===== src/rtl/sample_fifo_argmax_reader.sv =====
// Streams one classification set out of a sample FIFO and reports the signed
// maximum score with its label index; can rewind the FIFO for a repeat pass.
module sample_fifo_argmax_reader #(
  parameter int FIFO_WIDTH = 16,
  parameter int NUM_LABELS = 1000,
  parameter int IDX_WIDTH  = 10
) (
  input  logic                  clk,
  input  logic                  rst_n,
  input  logic                  i_start,
  input  logic                  i_replay,
  input  logic                  i_abort,
  output logic                  o_busy,
  output logic                  o_done,
  output logic [IDX_WIDTH-1:0]  o_label,
  output logic [FIFO_WIDTH-1:0] o_score,
  output logic                  o_fifo_pop,
  output logic                  o_fifo_mark_read_rst,
  output logic                  o_fifo_read_rst,
  output logic                  o_fifo_flush,
  input  logic [FIFO_WIDTH-1:0] i_fifo_front,
  input  logic                  i_fifo_vld,
  input  logic                  i_fifo_empty
);

  localparam int CNT_W = $clog2(NUM_LABELS + 1);
  localparam logic [CNT_W-1:0] SET_LEN = CNT_W'(NUM_LABELS);

  typedef enum logic [2:0] {
    S_IDLE   = 3'd0,
    S_MARK   = 3'd1,
    S_READ   = 3'd2,
    S_DRAIN  = 3'd3,
    S_REWIND = 3'd4,
    S_DONE   = 3'd5
  } state_e;

  state_e                  state_q, state_d;
  logic [CNT_W-1:0]        issued_q, issued_d;
  logic [CNT_W-1:0]        received_q, received_d;
  logic                    replay_q, replay_d;
  logic [FIFO_WIDTH-1:0]   max_q, max_d;
  logic [IDX_WIDTH-1:0]    idx_q, idx_d;
  logic [IDX_WIDTH-1:0]    label_q, label_d;
  logic [FIFO_WIDTH-1:0]   score_q, score_d;

  logic sample_ok_s;
  logic all_rx_s;
  logic pop_s, mark_s, rrst_s, flush_s, done_s, busy_s;

  // Next-state, datapath update and FIFO control decode.
  always_comb begin
    state_d    = state_q;
    issued_d   = issued_q;
    received_d = received_q;
    replay_d   = replay_q;
    max_d      = max_q;
    idx_d      = idx_q;
    label_d    = label_q;
    score_d    = score_q;
    pop_s      = 1'b0;
    mark_s     = 1'b0;
    rrst_s     = 1'b0;
    flush_s    = 1'b0;
    done_s     = 1'b0;
    busy_s     = 1'b0;

    // Data returning from the FIFO only counts while a pass is collecting it.
    sample_ok_s = i_fifo_vld && ((state_q == S_READ) || (state_q == S_DRAIN));
    if (sample_ok_s) begin
      received_d = received_q + CNT_W'(1);
      // Strict compare keeps the earliest index on ties.
      if ((received_q == '0) || ($signed(i_fifo_front) > $signed(max_q))) begin
        max_d = i_fifo_front;
        idx_d = IDX_WIDTH'(received_q);
      end else begin
        max_d = max_q;
      end
    end else begin
      received_d = received_q;
    end
    all_rx_s = (received_d == SET_LEN);

    case (state_q)
      S_IDLE: begin
        if (i_start) begin
          state_d  = S_MARK;
          replay_d = i_replay;
        end else begin
          state_d = S_IDLE;
        end
      end
      S_MARK: begin
        busy_s     = 1'b1;
        mark_s     = 1'b1;
        issued_d   = '0;
        received_d = '0;
        state_d    = S_READ;
      end
      S_READ: begin
        busy_s = 1'b1;
        if (!i_fifo_empty && (issued_q < SET_LEN)) begin
          pop_s    = 1'b1;
          issued_d = issued_q + CNT_W'(1);
        end else begin
          pop_s = 1'b0;
        end
        if (all_rx_s) begin
          state_d = replay_q ? S_REWIND : S_DONE;
        end else if (issued_d == SET_LEN) begin
          state_d = S_DRAIN;
        end else begin
          state_d = S_READ;
        end
      end
      S_DRAIN: begin
        busy_s = 1'b1;
        if (all_rx_s) begin
          state_d = replay_q ? S_REWIND : S_DONE;
        end else begin
          state_d = S_DRAIN;
        end
      end
      S_REWIND: begin
        busy_s  = 1'b1;
        rrst_s  = 1'b1;
        state_d = S_DONE;
      end
      S_DONE: begin
        done_s  = 1'b1;
        state_d = S_IDLE;
      end
      default: begin
        state_d = S_IDLE;
      end
    endcase

    // Result registers load on entry to DONE so they are valid with the pulse.
    if ((state_d == S_DONE) && (state_q != S_DONE)) begin
      label_d = idx_d;
      score_d = max_d;
    end else begin
      label_d = label_q;
      score_d = score_q;
    end

    // Abort overrides everything; the flush is the only FIFO control that cycle.
    if (i_abort && (state_q != S_IDLE)) begin
      state_d = S_IDLE;
      pop_s   = 1'b0;
      mark_s  = 1'b0;
      rrst_s  = 1'b0;
      done_s  = 1'b0;
      flush_s = 1'b1;
      label_d = label_q;
      score_d = score_q;
    end else begin
      flush_s = 1'b0;
    end
  end

  // State, counters, running maximum and result registers.
  always_ff @(posedge clk or negedge rst_n) begin
    if (!rst_n) begin
      state_q    <= S_IDLE;
      issued_q   <= '0;
      received_q <= '0;
      replay_q   <= 1'b0;
      max_q      <= '0;
      idx_q      <= '0;
      label_q    <= '0;
      score_q    <= '0;
    end else begin
      state_q    <= state_d;
      issued_q   <= issued_d;
      received_q <= received_d;
      replay_q   <= replay_d;
      max_q      <= max_d;
      idx_q      <= idx_d;
      label_q    <= label_d;
      score_q    <= score_d;
    end
  end

  assign o_busy               = busy_s;
  assign o_done               = done_s;
  assign o_label              = label_q;
  assign o_score              = score_q;
  assign o_fifo_pop           = pop_s;
  assign o_fifo_mark_read_rst = mark_s;
  assign o_fifo_read_rst      = rrst_s;
  assign o_fifo_flush         = flush_s;

endmodule


===== config.mk =====
export PLATFORM = asap7
export DESIGN_NAME = sample_fifo_argmax_reader
export DESIGN_NICKNAME = d
export VERILOG_FILES = /design/src/rtl/sample_fifo_argmax_reader.sv
export SDC_FILE = /design/constraint.sdc
export NUM_CORES = 1
export LEC_CHECK = 0
export BUFFER_PORTS_ARGS = -buffer_cell BUFx2_ASAP7_75t_R
export CORE_ASPECT_RATIO = 0.8
export CORE_MARGIN = 1
export CORE_UTILIZATION = 60
export CORNER = BC
export DETAILED_ROUTE_END_ITERATION = 16
export GPL_TIMING_DRIVEN = 0
export PLACE_DENSITY = 0.94
export SLEW_MARGIN = 20
export SYNTH_ARGS = -nofsm -noshare
export SYNTH_HDL_FRONTEND = slang
export SYNTH_SLANG_ARGS = --single-unit

===== constraint.sdc =====
# times in ps, capacitances in fF
create_clock -name clk -period 735 [get_ports clk]
set_clock_uncertainty 20 [all_clocks]
set_input_delay 110.25 -clock clk [delete_from_list [all_inputs] [get_ports clk]]
set_output_delay 110.25 -clock clk [all_outputs]
set_load 10 [all_outputs]

## Word level (Yosys, flattened, before mapping)

Index checks and enable logic that the tools add are counted.
W data, S select, Z words.

- Register bits after elaboration: 76
- Latch bits: 0
- Memory bits (writable): 0
- ROM bits: 0
- Input port bits: 23
- Output and inout bits: 32
- Logic and storage cells: 63
- Memories: 0

- $add $sub $neg: 2
- $mul: 0
- Div/mod/pow operators: 0
- Order comparisons: 2
- Equality and inequality tests: 9
- Shift-type cells: 0
- Muxes and demuxes: 27
- Bitwise logic cells: 1
- Reduce and logical (&&, ||, !) cells: 14

Operators with widths:

| cell | number |
|---|---|
| $mux W10 | 6 |
| $mux W16 | 2 |
| $add A10 B1 Y10 const B | 2 |
| $eq A10 B10 Y1 const B | 2 |
| $pmux W10 S2 | 1 |
| $gt A16 B16 Y1 | 1 |
| $pmux W3 S5 | 1 |
| $mux W1 | 14 |
| $logic_not A10 Y1 | 1 |
| $lt A10 B10 Y1 const B | 1 |
| $eq A3 B3 Y1 const B | 3 |
| $mux W3 | 3 |
| $eq A3 B2 Y1 const B | 2 |
| $logic_and A1 B1 Y1 | 4 |
| $reduce_and A2 Y1 | 2 |
| $reduce_or A4 Y1 | 1 |
| $eq A3 B1 Y1 const B | 1 |
| $logic_not A3 Y1 | 1 |
| $ne A3 B3 Y1 const B | 1 |
| $reduce_bool A3 Y1 | 1 |
| $logic_or A1 B1 Y1 | 2 |
| $reduce_bool A2 Y1 | 1 |
| $logic_not A1 Y1 | 1 |
| $not A1 Y1 | 1 |

## Longest topological paths before layout

Gate-level depths: netlist of run 1.

- Word-level depth: 11
- Depth in mapped cells: 12
- Gate-level depth less buffers: 8

## Least setup slack after synthesis of run 1

No wires, ideal clock.

- Kind: in2reg
- Start: input port i_fifo_front[14]
- End: register score_q[10], in the netlist o_score[10]
- Library setup time: 15.4 ps
- Arrival time: 311.4 ps
- Data required time: 699.6 ps
- Slack: 388.2 ps
- Cell stages on the path: 10
- Buffers on the path: 2
- Cell sequence: XOR2x2 > AND5x1 > AND4x1 > AO32x1 > AO21x1 > AO21x1 > BUFx2 > BUFx2 > OAI21x1 > OAI22x1

- Word-level cells in the longest chain between the ends: 4

RTL lines:

| element | RTL line | RTL |
|---|---|---|
| start: declaration | 21 | `input logic [FIFO_WIDTH-1:0] i_fifo_front,` |
| $gt A16 B16 Y1 | 73 | `if ((received_q == '0) \|\| ($signed(i_fifo_front) > $signed(max_q))) begin` |
| $logic_or A1 B1 Y1 | 73 |  |
| $mux W16 | 73 |  |
| $mux W16 | 70 | `if (sample_ok_s) begin` |
| end signal: assignment | 181 | `score_q <= score_d;` |
| end: declaration | 45 | `logic [FIFO_WIDTH-1:0] score_q, score_d;` |

Every way passes these cells.
A chain may end at the register's enable or synchronous reset.

## Worst setup path in the final report of run 1

- Start: register state_q[1]
- End: output port o_fifo_mark_read_rst

- Word-level cells in the longest chain between the ends: 3
- Elaborated cells between the ends (all ways): 5

RTL lines:

| element | RTL line | RTL |
|---|---|---|
| start: declaration | 38 | `state_e state_q, state_d;` |
| start signal: assignment | 174 | `state_q <= state_d;` |
| $eq A3 B1 Y1 / $reduce_bool A3 Y1 (equally long branches) | 84, 148 |  |
| $mux W1 / $logic_and A1 B1 Y1 (equally long branches) | 84, 148 |  |
| $mux W1 (*) | 148 | `if (i_abort && (state_q != S_IDLE)) begin` |
| end: declaration | 18 | `output logic o_fifo_mark_read_rst,` |

Every way passes the cells marked *; elsewhere a longest branch is shown, timed or not.

==> run summary, run 1 <==
Share of layout cells above drive strength 1 = 30.6%
Nets@finish = 609
Largest net degree at the start of global routing = 77
Leak Pwr = 42.4 nW
Worst hold start = o_score[12]$_DFFE_PN0P_
First drt pass iteration count = 4
Internal = 343 uW
Fmax = 2800 MHz
Routed length per instance = 1.82 um
Critical path class = register to output port
Cell Rows = 34
Pins over their slew limit = 0
H-tree depth = 3
M4 Wirelength = 144 um
Gpl congestion = 0.544
Register area = 28.8 sq um
Worst-margin pin slew = 91.5 ps
I/O Buffers = 54
Via count = 4586
Post-synth top area cell = DFFASRHQNx1
GR M2 Demand/Resource = 22.5%
Critical-path cell list = BUFx2, INVx1, OR3x1, BUFx2, NOR2x1, BUFx2
Clock transition at path regs = 18 ps
Min-delay worst type = register to register
Area delta synth->final = 17.9%
Minimum clock period = 357 ps
Initial DRC count = 72
Setup TNS = 0 ps
Most frequent cells in the layout = 76 x DFFASRHQNx1, 76 x TIEHIx1, 69 x BUFx2
GRT M3 Usage = 21.1%
CTS tree = built
Reg2reg end = o_score[10]$_DFFE_PN0P_
RSZ-0062 raised after global routing = no
Antenna cell count = 0
Outcome = finished clean
Setup crit end kind = output port
R2R cell count = 11
Relative slew slack = 71.4%
Die span in x = 13.6 um
Die area = 153 sq um
Synth top area cells = DFFASRHQNx1 45%, NOR2x1 6.9%, OAI22x1 4.5%
Final ANT Viol Nets = 0
Grt ovf = 0
Post-Syn Instances = 444
DRT M2 WL = 418 um
Overall Global Routing Usage = 10.0%
P_sw = 219 uW
Sequential share of the synthesized area = 44.7%
Design area = 76.1 sq um
Levels on crit path = 6
Later-pin clock latency in the skew report = 47 ps
Core area = 106 sq um
Combinational share of power = 42.7%
Post-CTS resize count = 0
Synth warnings = 1
Hold path cells = 1
R2R Setup Slk = 392 ps
Die H = 11.3 um
Critical Path Slowest Stage Cell = DFFASRHQNx1
Fin. Hold Viols = 0
Crit-path max FO = 10
Cell Pwr Density = 7390 nW/um^2
Ports = 55
Number of global-route vias before repair = 4339
Global-route wire length before repair = 2000 um
Slowest Stage Delay on Critical Path = 40 ps
Worst VDD drop = 0.00183 V
Worst endpoint required time = 605 ps
Synthesis-stage register bit count = 76
Initial Util = 60.8%
Yosys cell types = 35
Sequential Power Share = 38.4%
Post-DP Area = 73.7 sq um
RR Startpoint = issued_q[8]$_DFFE_PN0P_
Worst Path Buf+Inv = 4
CTS Sinks = 76
Most used cell, CP = BUFx2
Clock group share of total power = 18.9%
Share of the synthesized area in the top cell type = 44.7%
DR vias/cell = 6.96
Netlist Area Pre-Place = 64.5 sq um
Cell family with most CP delay = buffers and inverters
Residual DRC = 0
DP HPWL = 888 um
Avg Inst Size Synth = 0.145 sq um
Final setup viols = 0
Final Cycle Share = 48.5%
Critical Path Start Type = register
M4 usage = 3.28%
M3 Wirelength = 604 um
CP arrival = 226 ps
Area of the multi-input gates = 30.9 sq um
WHS Endpoint = o_score[12]$_DFFE_PN0P_
Setup repair bufs after CTS = 0
Sw frac = 38.9%
CTS Buffer Depth = 2
FILL cells = 524
Max-cap violations = 0
Busiest grt layer = M2
CTS buffer count = 9
Hold-fix buffers, CTS = 0
Post-Route WL = 1200 um
Clk root buf = BUFx4
-- cell usage after synthesis --
| cell type | count |
|---|---|
| AND3x1 | 14 |
| OAI22x1 | 20 |
| TIEHIx1 | 1 |
| AO32x1 | 3 |
| AOI211x1 | 3 |
| AOI221x1 | 1 |
| OR3x1 | 10 |
| AOI21x1 | 5 |
| AO21x1 | 18 |
| AO22x1 | 2 |
| OA21x2 | 19 |
| AND2x2 | 30 |
| BUFx6f | 4 |
| OR2x2 | 11 |
| AND4x2 | 1 |
| NOR3x1 | 2 |
| BUFx2 | 15 |
| OR5x1 | 5 |
| AOI22x1 | 3 |
| DFFASRHQNx1 | 76 |
| MAJx2 | 5 |
| NAND2x1 | 17 |
| XNOR2x2 | 8 |
| NAND3x1 | 2 |
| AO221x1 | 2 |
| XOR2x2 | 10 |
| INVx1 | 55 |
| AND5x1 | 5 |
| OA211x2 | 3 |
| OAI21x1 | 22 |
| NOR2x1 | 51 |
| OR4x1 | 5 |
| BUFx12f | 2 |
| AND4x1 | 13 |
| BUFx4f | 1 |
-- logic make-up after synthesis --
kind of cell / count (synthesis) / share of synthesized area (%)
AO/OA/AOI/OAI: 101 / 18.6
XOR/XNOR: 18 / 4.47
adder cells (fa/ha/maj): 5 / 1.02
buffers and inverters: 77 / 7.32
flip-flops: 76 / 44.7
other: 1 / 0.0678
AND/OR/NAND/NOR: 166 / 23.9
-- how the worst max path moves through the flow --
stage                                  startpoint                 endpoint  slack, ps
after CTS                 issued_q[8]$_DFFE_PN0P_               o_fifo_pop        380
after global routing         state_q[1]$_DFF_PN0_     o_fifo_mark_read_rst        370
after global placement           i_fifo_front[14]  o_score[12]$_DFFE_PN0P_        350
final                        state_q[1]$_DFF_PN0_     o_fifo_mark_read_rst        378
after detailed placement         i_fifo_front[14]       max_q[5]$_DFF_PN0_        349
after floorplan                  i_fifo_front[14]  o_score[10]$_DFFE_PN0P_        388
-- per-layer routing --
layer  vias up  part of all wire [%]
M1        1710                     -
M2        2512                    35
M3         325                    50
M4          39                    12
M5           0                   2.4
M6           0                     0
M7           -                     0
-- power by group through the flow --
stage               clock network [mW]  logic (mW)  registers, mW
floorplan                            0       0.207          0.216
global placement                     0       0.233          0.219
detailed placement                   0       0.237          0.220
CTS                              0.107       0.238          0.216
global route                     0.111       0.249          0.218
finish                           0.106       0.240          0.216
-- flip-flops by register name, summed over array words and instances (netlist names) --
register and flops:
replay_q 1, received_q 10, o_score 16, state_q 3, o_label 10, idx_q 10, max_q 16, issued_q 10
-- final cells by class --
type | instances | area share [%]
Multi-Input combinational cell | 290 | 40.7
Sequential cell | 76 | 37.9
Timing Repair Buffer | 56 | 6.02
Tie cell | 76 | 4.37
Inverter | 55 | 3.16
Buffer | 22 | 3.05
Tap cell | 68 | 2.61
Clock buffer | 11 | 1.74
Clock inverter | 5 | 0.537
-- per-stage QoR --
step / setup slack [ps] / hold slack, ps / power [mW] / cells / util, %
after floorplan: 388 / 17.3 / 0.423 / 519 / -
after global placement: 350 / 18.4 / 0.452 / 641 / 69.5
after detailed placement: 349 / 18.7 / 0.457 / 641 / 69.5
after CTS: 380 / 18.7 / 0.561 / 657 / 71.1
after global routing: 370 / 20.0 / 0.579 / 659 / 71.7
final: 378 / 18.5 / 0.562 / 659 / 71.7
-- worst register-to-register path, delay by kind of cell, from the launching register on --
family	cells	stage delay (ps)
buffers and inverters	3	54
flip-flops	1	56
AND/OR/NAND/NOR	4	131
AO/OA/AOI/OAI	4	69
Note: power is estimated with default switching activity, not from simulation.
==> inputs of run 2 (changes only) <==
--- a/config.mk
+++ b/config.mk
@@ -5,14 +5,15 @@
 export SDC_FILE = /design/constraint.sdc
 export NUM_CORES = 1
 export LEC_CHECK = 0
+export ABC_AREA = 1
 export BUFFER_PORTS_ARGS = -buffer_cell BUFx2_ASAP7_75t_R
 export CORE_ASPECT_RATIO = 0.8
 export CORE_MARGIN = 1
-export CORE_UTILIZATION = 60
+export CORE_UTILIZATION = 54
 export CORNER = BC
 export DETAILED_ROUTE_END_ITERATION = 16
 export GPL_TIMING_DRIVEN = 0
-export PLACE_DENSITY = 0.94
+export PLACE_DENSITY = 0.89
 export SLEW_MARGIN = 20
 export SYNTH_ARGS = -nofsm -noshare
 export SYNTH_HDL_FRONTEND = slang
==> constraint.sdc (replaced) <==
# times in ps, capacitances in fF
create_clock -name clk -period 290 [get_ports clk]
set_clock_uncertainty 20 [all_clocks]
set_input_delay 43.5 -clock clk [delete_from_list [all_inputs] [get_ports clk]]
set_output_delay 43.5 -clock clk [all_outputs]
set_load 10 [all_outputs]
==> run summary, run 2 <==
Clk root buf = BUFx4
Cell Rows = 38 (+12%)
Worst-margin pin slew = 75.5 ps (-16.0 ps)
Pins over their slew limit = 0 (unchanged)
Final setup viols = 26 (+26)
Largest net degree at the start of global routing = 77 (unchanged)
CTS buffer count = 9 (unchanged)
Residual DRC = 0 (unchanged)
Setup crit end kind = register
Initial Util = 55.9% (-4.9 points)
FILL cells = 608 (+16%)
Post-DP Area = 85.4 sq um (+16%)
Number of global-route vias before repair = 5273 (+22%)
Post-Syn Instances = 597 (+34%)
Max-cap violations = 0 (unchanged)
Post-synth top area cell = DFFASRHQNx1
Later-pin clock latency in the skew report = 49 ps (+2 ps)
Commonest non-fill, non-tap cell in the layout = NAND2x1
H-tree depth = 3 (unchanged)
CTS tree = built
Fmax = 3180 MHz
Relative slew slack = 76.4% (+5.0 points)
Overall Global Routing Usage = 9.60% (-0.44 points)
Area of the multi-input gates = 42.1 sq um (+36%)
Critical path class = register to register
Ports = 55 (unchanged)
Via count = 5596 (+22%)
Nets@finish = 830 (+36%)
Die area = 192 sq um (+25%)
Grt ovf = 0 (unchanged)
Min-delay worst type = input pin to register
Top_reg_cell synth = DFFASRHQNx1
Post-Route WL = 1580 um (+32%)
Leak Pwr = 55.6 nW (+31%)
Slowest Stage Delay on Critical Path = 44 ps (+4 ps)
Final Cycle Share = 108%
RSZ-0062 raised after global routing = yes
DR vias/cell = 6.30 (-9.4%)
M4 Wirelength = 171 um (+19%)
Area delta synth->final = 27.1%
Violated checks = setup timing
Antenna cell count = 0 (unchanged)
Ys async rst share = 100% (unchanged)
First drt pass iteration count = 5 (+1)
CTS Sinks = 76 (unchanged)
DP HPWL = 1020 um (+15%)
Final worst setup slack = -24.5 ps (-403 ps)
Synthesis-stage register bit count = 76 (unchanged)
Die span in x = 15.2 um (+12%)
Synth top area cells = DFFASRHQNx1 38%, NAND2x1 20%, OAI21x1 7.6%
Worst VDD drop = 0.00579 V (+220%)
Final ANT Viol Nets = 0 (unchanged)
Top post-synthesis cells by count = 171 x NAND2x1, 107 x INVx1, 76 x DFFASRHQNx1, 56 x NOR2x1, 49 x OAI21x1
Crit-path max FO = 5 (-5)
Critical Path Start Type = register
I/O Buffers = 54 (unchanged)
Most used cell, CP = NAND2x1
DRT M2 WL = 527 um (+26%)
Post-Place Setup Slack = -61.1 ps (-410 ps)
Placed cell count = 802 (+25%)
Critical-path cell list = BUFx6f, NAND3x2, NOR2x2, NAND2x2, NOR2x2, BUFx3, NAND3x1, AOI21x1, NAND2x1, OAI21x1, NAND2x1, AOI21x1, BUFx6f, BUFx6f, NAND2x1, NAND2x1
Avg Inst Size Synth = 0.127 sq um (-13%)
Minimum clock period = 314 ps
Share of layout cells above drive strength 1 = 29.2% (-1.4 points)
Register area = 28.8 sq um (unchanged)
Critical Path Slowest Stage Cell = DFFASRHQNx1
Most frequent cells in the layout = 155 x NAND2x1, 105 x INVx1, 80 x BUFx2
Gpl congestion = 0.559 (+2.8%)
Sequential share of the synthesized area = 38.1% (-6.6 points)
CTS Buffer Depth = 2 (unchanged)
Cell Pwr Density = 16500 nW/um^2 (+120%)
Synth warnings = 1 (unchanged)
Netlist Area Pre-Place = 75.6 sq um (+17%)
Routed length per instance = 1.77 um (-2.4%)
Outcome = finished, violations left
Die H = 12.6 um (+12%)
M3 Wirelength = 837 um (+39%)
Final Instance Count excl. Fillers = 888 (+35%)
Clock transition at path regs = 18 ps (about the same)
CP arrival = 339 ps (+113 ps)
Share of the synthesized area in the top cell type = 38.1% (-6.6 points)
Worst endpoint required time = 315 ps (-290 ps)
Global-route wire length before repair = 2430 um (+22%)
Fin. Hold Viols = 0 (unchanged)
Yosys cell types = 31 (-11%)
Design area = 96.2 sq um (+26%)
Initial DRC count = 38 (-47%)
Most common cell in the synthesized netlist = NAND2x1
Core area = 135 sq um (+27%)
## run 2: final timing paths
path	startpoint	to	slack, ps	cells past startpoint
min	i_fifo_front[5]	max_q[5]$_DFF_PN0_	5	4
max reg2reg	state_q[2]$_DFF_PN0_	o_label[5]$_DFFE_PN0P_	-24	16
max in group asynchronous	rst_n	o_score[7]$_DFFE_PN0P_	199	5
min reg2reg	idx_q[6]$_DFF_PN0_	idx_q[6]$_DFF_PN0_	21	1
max	state_q[2]$_DFF_PN0_	o_label[5]$_DFFE_PN0P_	-24	16
min in group asynchronous	rst_n	received_q[6]$_DFF_PN0_	7	4
## run 2: final cells by class
class                   instances  area share [%]
plain buffers                  17            2.26
clock buffers                  13            1.80
clock inverters                 3           0.303
inverters                     108            4.96
multi-input cells             395            43.8
flip-flops and latches         76            30.0
well taps                      76            2.30
tie cells                      76            3.46
repair buffers                124            11.2
## run 2: critical path: cells and delay by family, from the launching register on
family                 cells  cell delay (ps)
AOI/OAI and AO/OA          3               37
DFF                        1               44
buffers and inverters      4               68
and+or+nand+nor            9              134
## run 2: timing repair
item,4_1_cts,5_1_grt
hold buffers,18,4
resized for setup,26,22
endpoints found under the setup margin,47,46
hold endpoints to repair,17,22
setup buffers,30,14
cloned,2,0
pin swaps,49,18
## run 2: kinds of logic (layout without fill, tap and decap cells)
| kind of cell | Yosys count | after routing | synth area share (%) |
|---|---|---|---|
| simple gates | 280 | 280 | 34.6 |
| buf+inv | 125 | 265 | 8.25 |
| compound gates | 88 | 88 | 13.4 |
| flops | 76 | 76 | 38.1 |
| xor+xnor | 23 | 23 | 4.88 |
| fa+ha+maj | 4 | 4 | 0.694 |
| other cells | 1 | 76 | 0.0578 |
## run 2: metrics by stage
step                hold WS, ps  total power, mW  utilization (%)  TNS [ps]
floorplan                  6.60             1.09                -      -723
global placement           17.9             1.17             63.1     -1485
detailed placement         19.9             1.19             63.1     -1683
CTS                       0.462             1.53             68.5      -474
global route               2.51             1.63             71.1      -815
finish                     4.74             1.58             71.1      -559
## run 2: power breakdown
| part | internal [mW] | leakage [nW] | total, mW | switching, mW |
|---|---|---|---|---|
| logic | 0.319 | 46.0 | 0.846 | 0.526 |
| clock network | 0.159 | 1.67 | 0.306 | 0.147 |
| registers | 0.375 | 7.86 | 0.432 | 0.0567 |
## run 2: metal layers
layer / part of all wire [%] / vias to the layer above / GRT usage, %
M5: 2.4 / 0 / 2.12
M4: 11 / 44 / 3.18
M7: 0 / - / 0
M6: 0 / 0 / 0
M2: 33 / 3019 / 21.5
M3: 53 / 378 / 20.0
M1: - / 2155 / -
==> inputs of run 3 (changes only) <==
--- a/config.mk
+++ b/config.mk
@@ -14,6 +14,7 @@
 export DETAILED_ROUTE_END_ITERATION = 16
 export GPL_TIMING_DRIVEN = 0
 export PLACE_DENSITY = 0.89
+export RECOVER_POWER = 100
 export SLEW_MARGIN = 20
 export SYNTH_ARGS = -nofsm -noshare
 export SYNTH_HDL_FRONTEND = slang
==> run summary, run 3 (synthesized netlist as in run 2, its figures left out) <==
Outcome = finished, violations left
Violated checks = setup timing
Placed cell count = 802 (unchanged)
Critical Path Slowest Stage Cell = DFFASRHQNx1
Die H = 12.6 um (unchanged)
CTS buffer count = 9 (unchanged)
CTS Sinks = 76 (unchanged)
CP arrival = 338 ps (about the same)
Total power = 1.58 mW (-0.23%)
H-tree depth = 3 (unchanged)
Final setup viols = 26 (unchanged)
Relative slew slack = 64.3% (-12 points)
Minimum clock period = 314 ps (-0.803 ps)
Initial Util = 55.9% (unchanged)
Crit-path max FO = 5 (unchanged)
Worst VDD drop = 0.00577 V (-0.24%)
R2R Setup Slk = -24 ps (about the same)
Crit path launch = state_q[2]$_DFF_PN0_
CTS tree = built
I/O Buffers = 54 (unchanged)
Cell Pwr Density = 16500 nW/um^2 (+0.30%)
GRT M3 Usage = 20.0% (unchanged)
Post-DP Area = 85.4 sq um (unchanged)
Fmax = 3190 MHz (+0.26%)
Area delta synth->final = 26.5%
Setup crit end kind = register
Reg2reg end = o_label[2]$_DFFE_PN0P_
Antenna cell count = 0 (unchanged)
Die area = 192 sq um (unchanged)
WHS Endpoint = max_q[5]$_DFF_PN0_
Critical path class = register to register
Final ANT Viol Nets = 0 (unchanged)
Initial DRC count = 66 (+74%)
Post-Place Setup Slack = -61.1 ps (unchanged)
Min-delay worst type = input pin to register
Clock transition at path regs = 18 ps (about the same)
Critical Path Start Type = register
Global-route wire length before repair = 2430 um (unchanged)
First drt pass iteration count = 5 (unchanged)
Util after Layout = 70.8% (-0.38 points)
RSZ-0062 raised after global routing = yes
Nets@finish = 830 (unchanged)
Max-cap violations = 0 (unchanged)
Worst hold start = i_fifo_front[5]
Worst endpoint required time = 314 ps (about the same)
Final worst setup slack = -23.6 ps (+0.803 ps)
CTS Buffer Depth = 2 (unchanged)
R2R cell count = 16 (unchanged)
Setup TNS = -548 ps (+10.9 ps)
Final Cycle Share = 108% (-0.28 points)
Number of global-route vias before repair = 5273 (unchanged)
Later-pin clock latency in the skew report = 49 ps (about the same)
Cell Rows = 38 (unchanged)
Routed length per instance = 1.77 um (unchanged)
Most frequent cells in the layout = 155 x NAND2x1, 105 x INVx1, 83 x BUFx2
GR M2 Demand/Resource = 21.5% (unchanged)
Via count = 5611 (+0.27%)
Gpl congestion = 0.559 (unchanged)
M4 usage = 3.18% (unchanged)
Hold path cells = 4 (unchanged)
Worst-margin pin slew = 114 ps (+38.7 ps)
WHS = 4.81 ps (+0.0671 ps)
Pins over their slew limit = 0 (unchanged)
RR Startpoint = state_q[2]$_DFF_PN0_
Ports = 55 (unchanged)
Design area = 95.6 sq um (-0.53%)
Residual DRC = 0 (unchanged)
DR vias/cell = 6.32 (+0.27%)
Slowest Stage Delay on Critical Path = 44 ps (about the same)
Critical-path cell list = BUFx6f, NAND3x2, NOR2x2, NAND2x2, NOR2x2, BUFx3, NAND3x1, AOI21x1, NAND2x1, OAI21x1, NAND2x1, AOI21x1, BUFx6f, BUFx6f, NAND2x1, NAND2x1
Clk root buf = BUFx4
Most used cell, CP = NAND2x1
Largest net degree at the start of global routing = 77 (unchanged)
Overall Global Routing Usage = 9.60% (unchanged)
Leak Pwr = 55.0 nW (-1.1%)
Share of layout cells above drive strength 1 = 29.2% (unchanged)
Fin. Hold Viols = 0 (unchanged)
Grt ovf = 0 (unchanged)
Die span in x = 15.2 um (unchanged)
Post-Route WL = 1580 um (unchanged)
DP HPWL = 1020 um (unchanged)
Commonest non-fill, non-tap cell in the layout = NAND2x1
Busiest grt layer = M2
Core area = 135 sq um (unchanged)
Final Instance Count excl. Fillers = 888 (unchanged)
[run 3: critical path: cells and delay by family, from the launching register on]
kind | cells | cell delay (ps)
flops | 1 | 44
compound gates | 3 | 37
buf+inv | 4 | 69
simple gates | 9 | 133
[run 3: layout make-up]
cell class                      count  area (sq um)
Multi-Input combinational cell    395          42.1
Tap cell                           76          2.22
Buffer                             17          2.17
Clock inverter                      3         0.292
Sequential cell                    76          28.8
Timing Repair Buffer              124          10.2
Inverter                          108          4.77
Fill cell                         613          39.5
Clock buffer                       13          1.74
Tie cell                           76          3.32
[run 3: worst max path at each step]
| stage | slack, ps | cells past startpoint | end |
|---|---|---|---|
| 3_5_place_dp | -61 | 15 | o_label[1]$_DFFE_PN0P_ |
| 6_report | -24 | 16 | o_label[2]$_DFFE_PN0P_ |
| 2_1_floorplan | -32 | 15 | o_label[0]$_DFFE_PN0P_ |
| 5_1_grt | -33 | 16 | o_score[15]$_DFFE_PN0P_ |
| 4_1_cts | -20 | 13 | o_score[9]$_DFFE_PN0P_ |
| 3_3_place_gp | -57 | 15 | o_label[1]$_DFFE_PN0P_ |
[run 3: layer usage]
| metal | vias to the layer above | part of all wire (%) | wire, um |
|---|---|---|---|
| M1 | 2155 | - | - |
| M2 | 3007 | 33 | 524 |
| M3 | 405 | 53 | 833 |
| M4 | 44 | 11 | 180 |
| M5 | 0 | 2.3 | 37 |
| M6 | 0 | 0 | 0 |
| M7 | - | 0 | 0 |
[run 3: where the power goes]
group | internal (mW) | total (mW) | switching, mW
clock network | 0.159 | 0.306 | 0.147
logic | 0.316 | 0.842 | 0.526
registers | 0.375 | 0.432 | 0.0566
[run 3: repair_timing]
item | 4_1_cts | 5_1_grt
endpoints found under the setup margin | 47 | 46
setup buffers | 30 | 14
endpoints found under the hold margin | 17 | 22
resized for setup | 26 | 22
gates cloned | 2 | 0
hold buffers | 18 | 4
pin swaps | 49 | 18
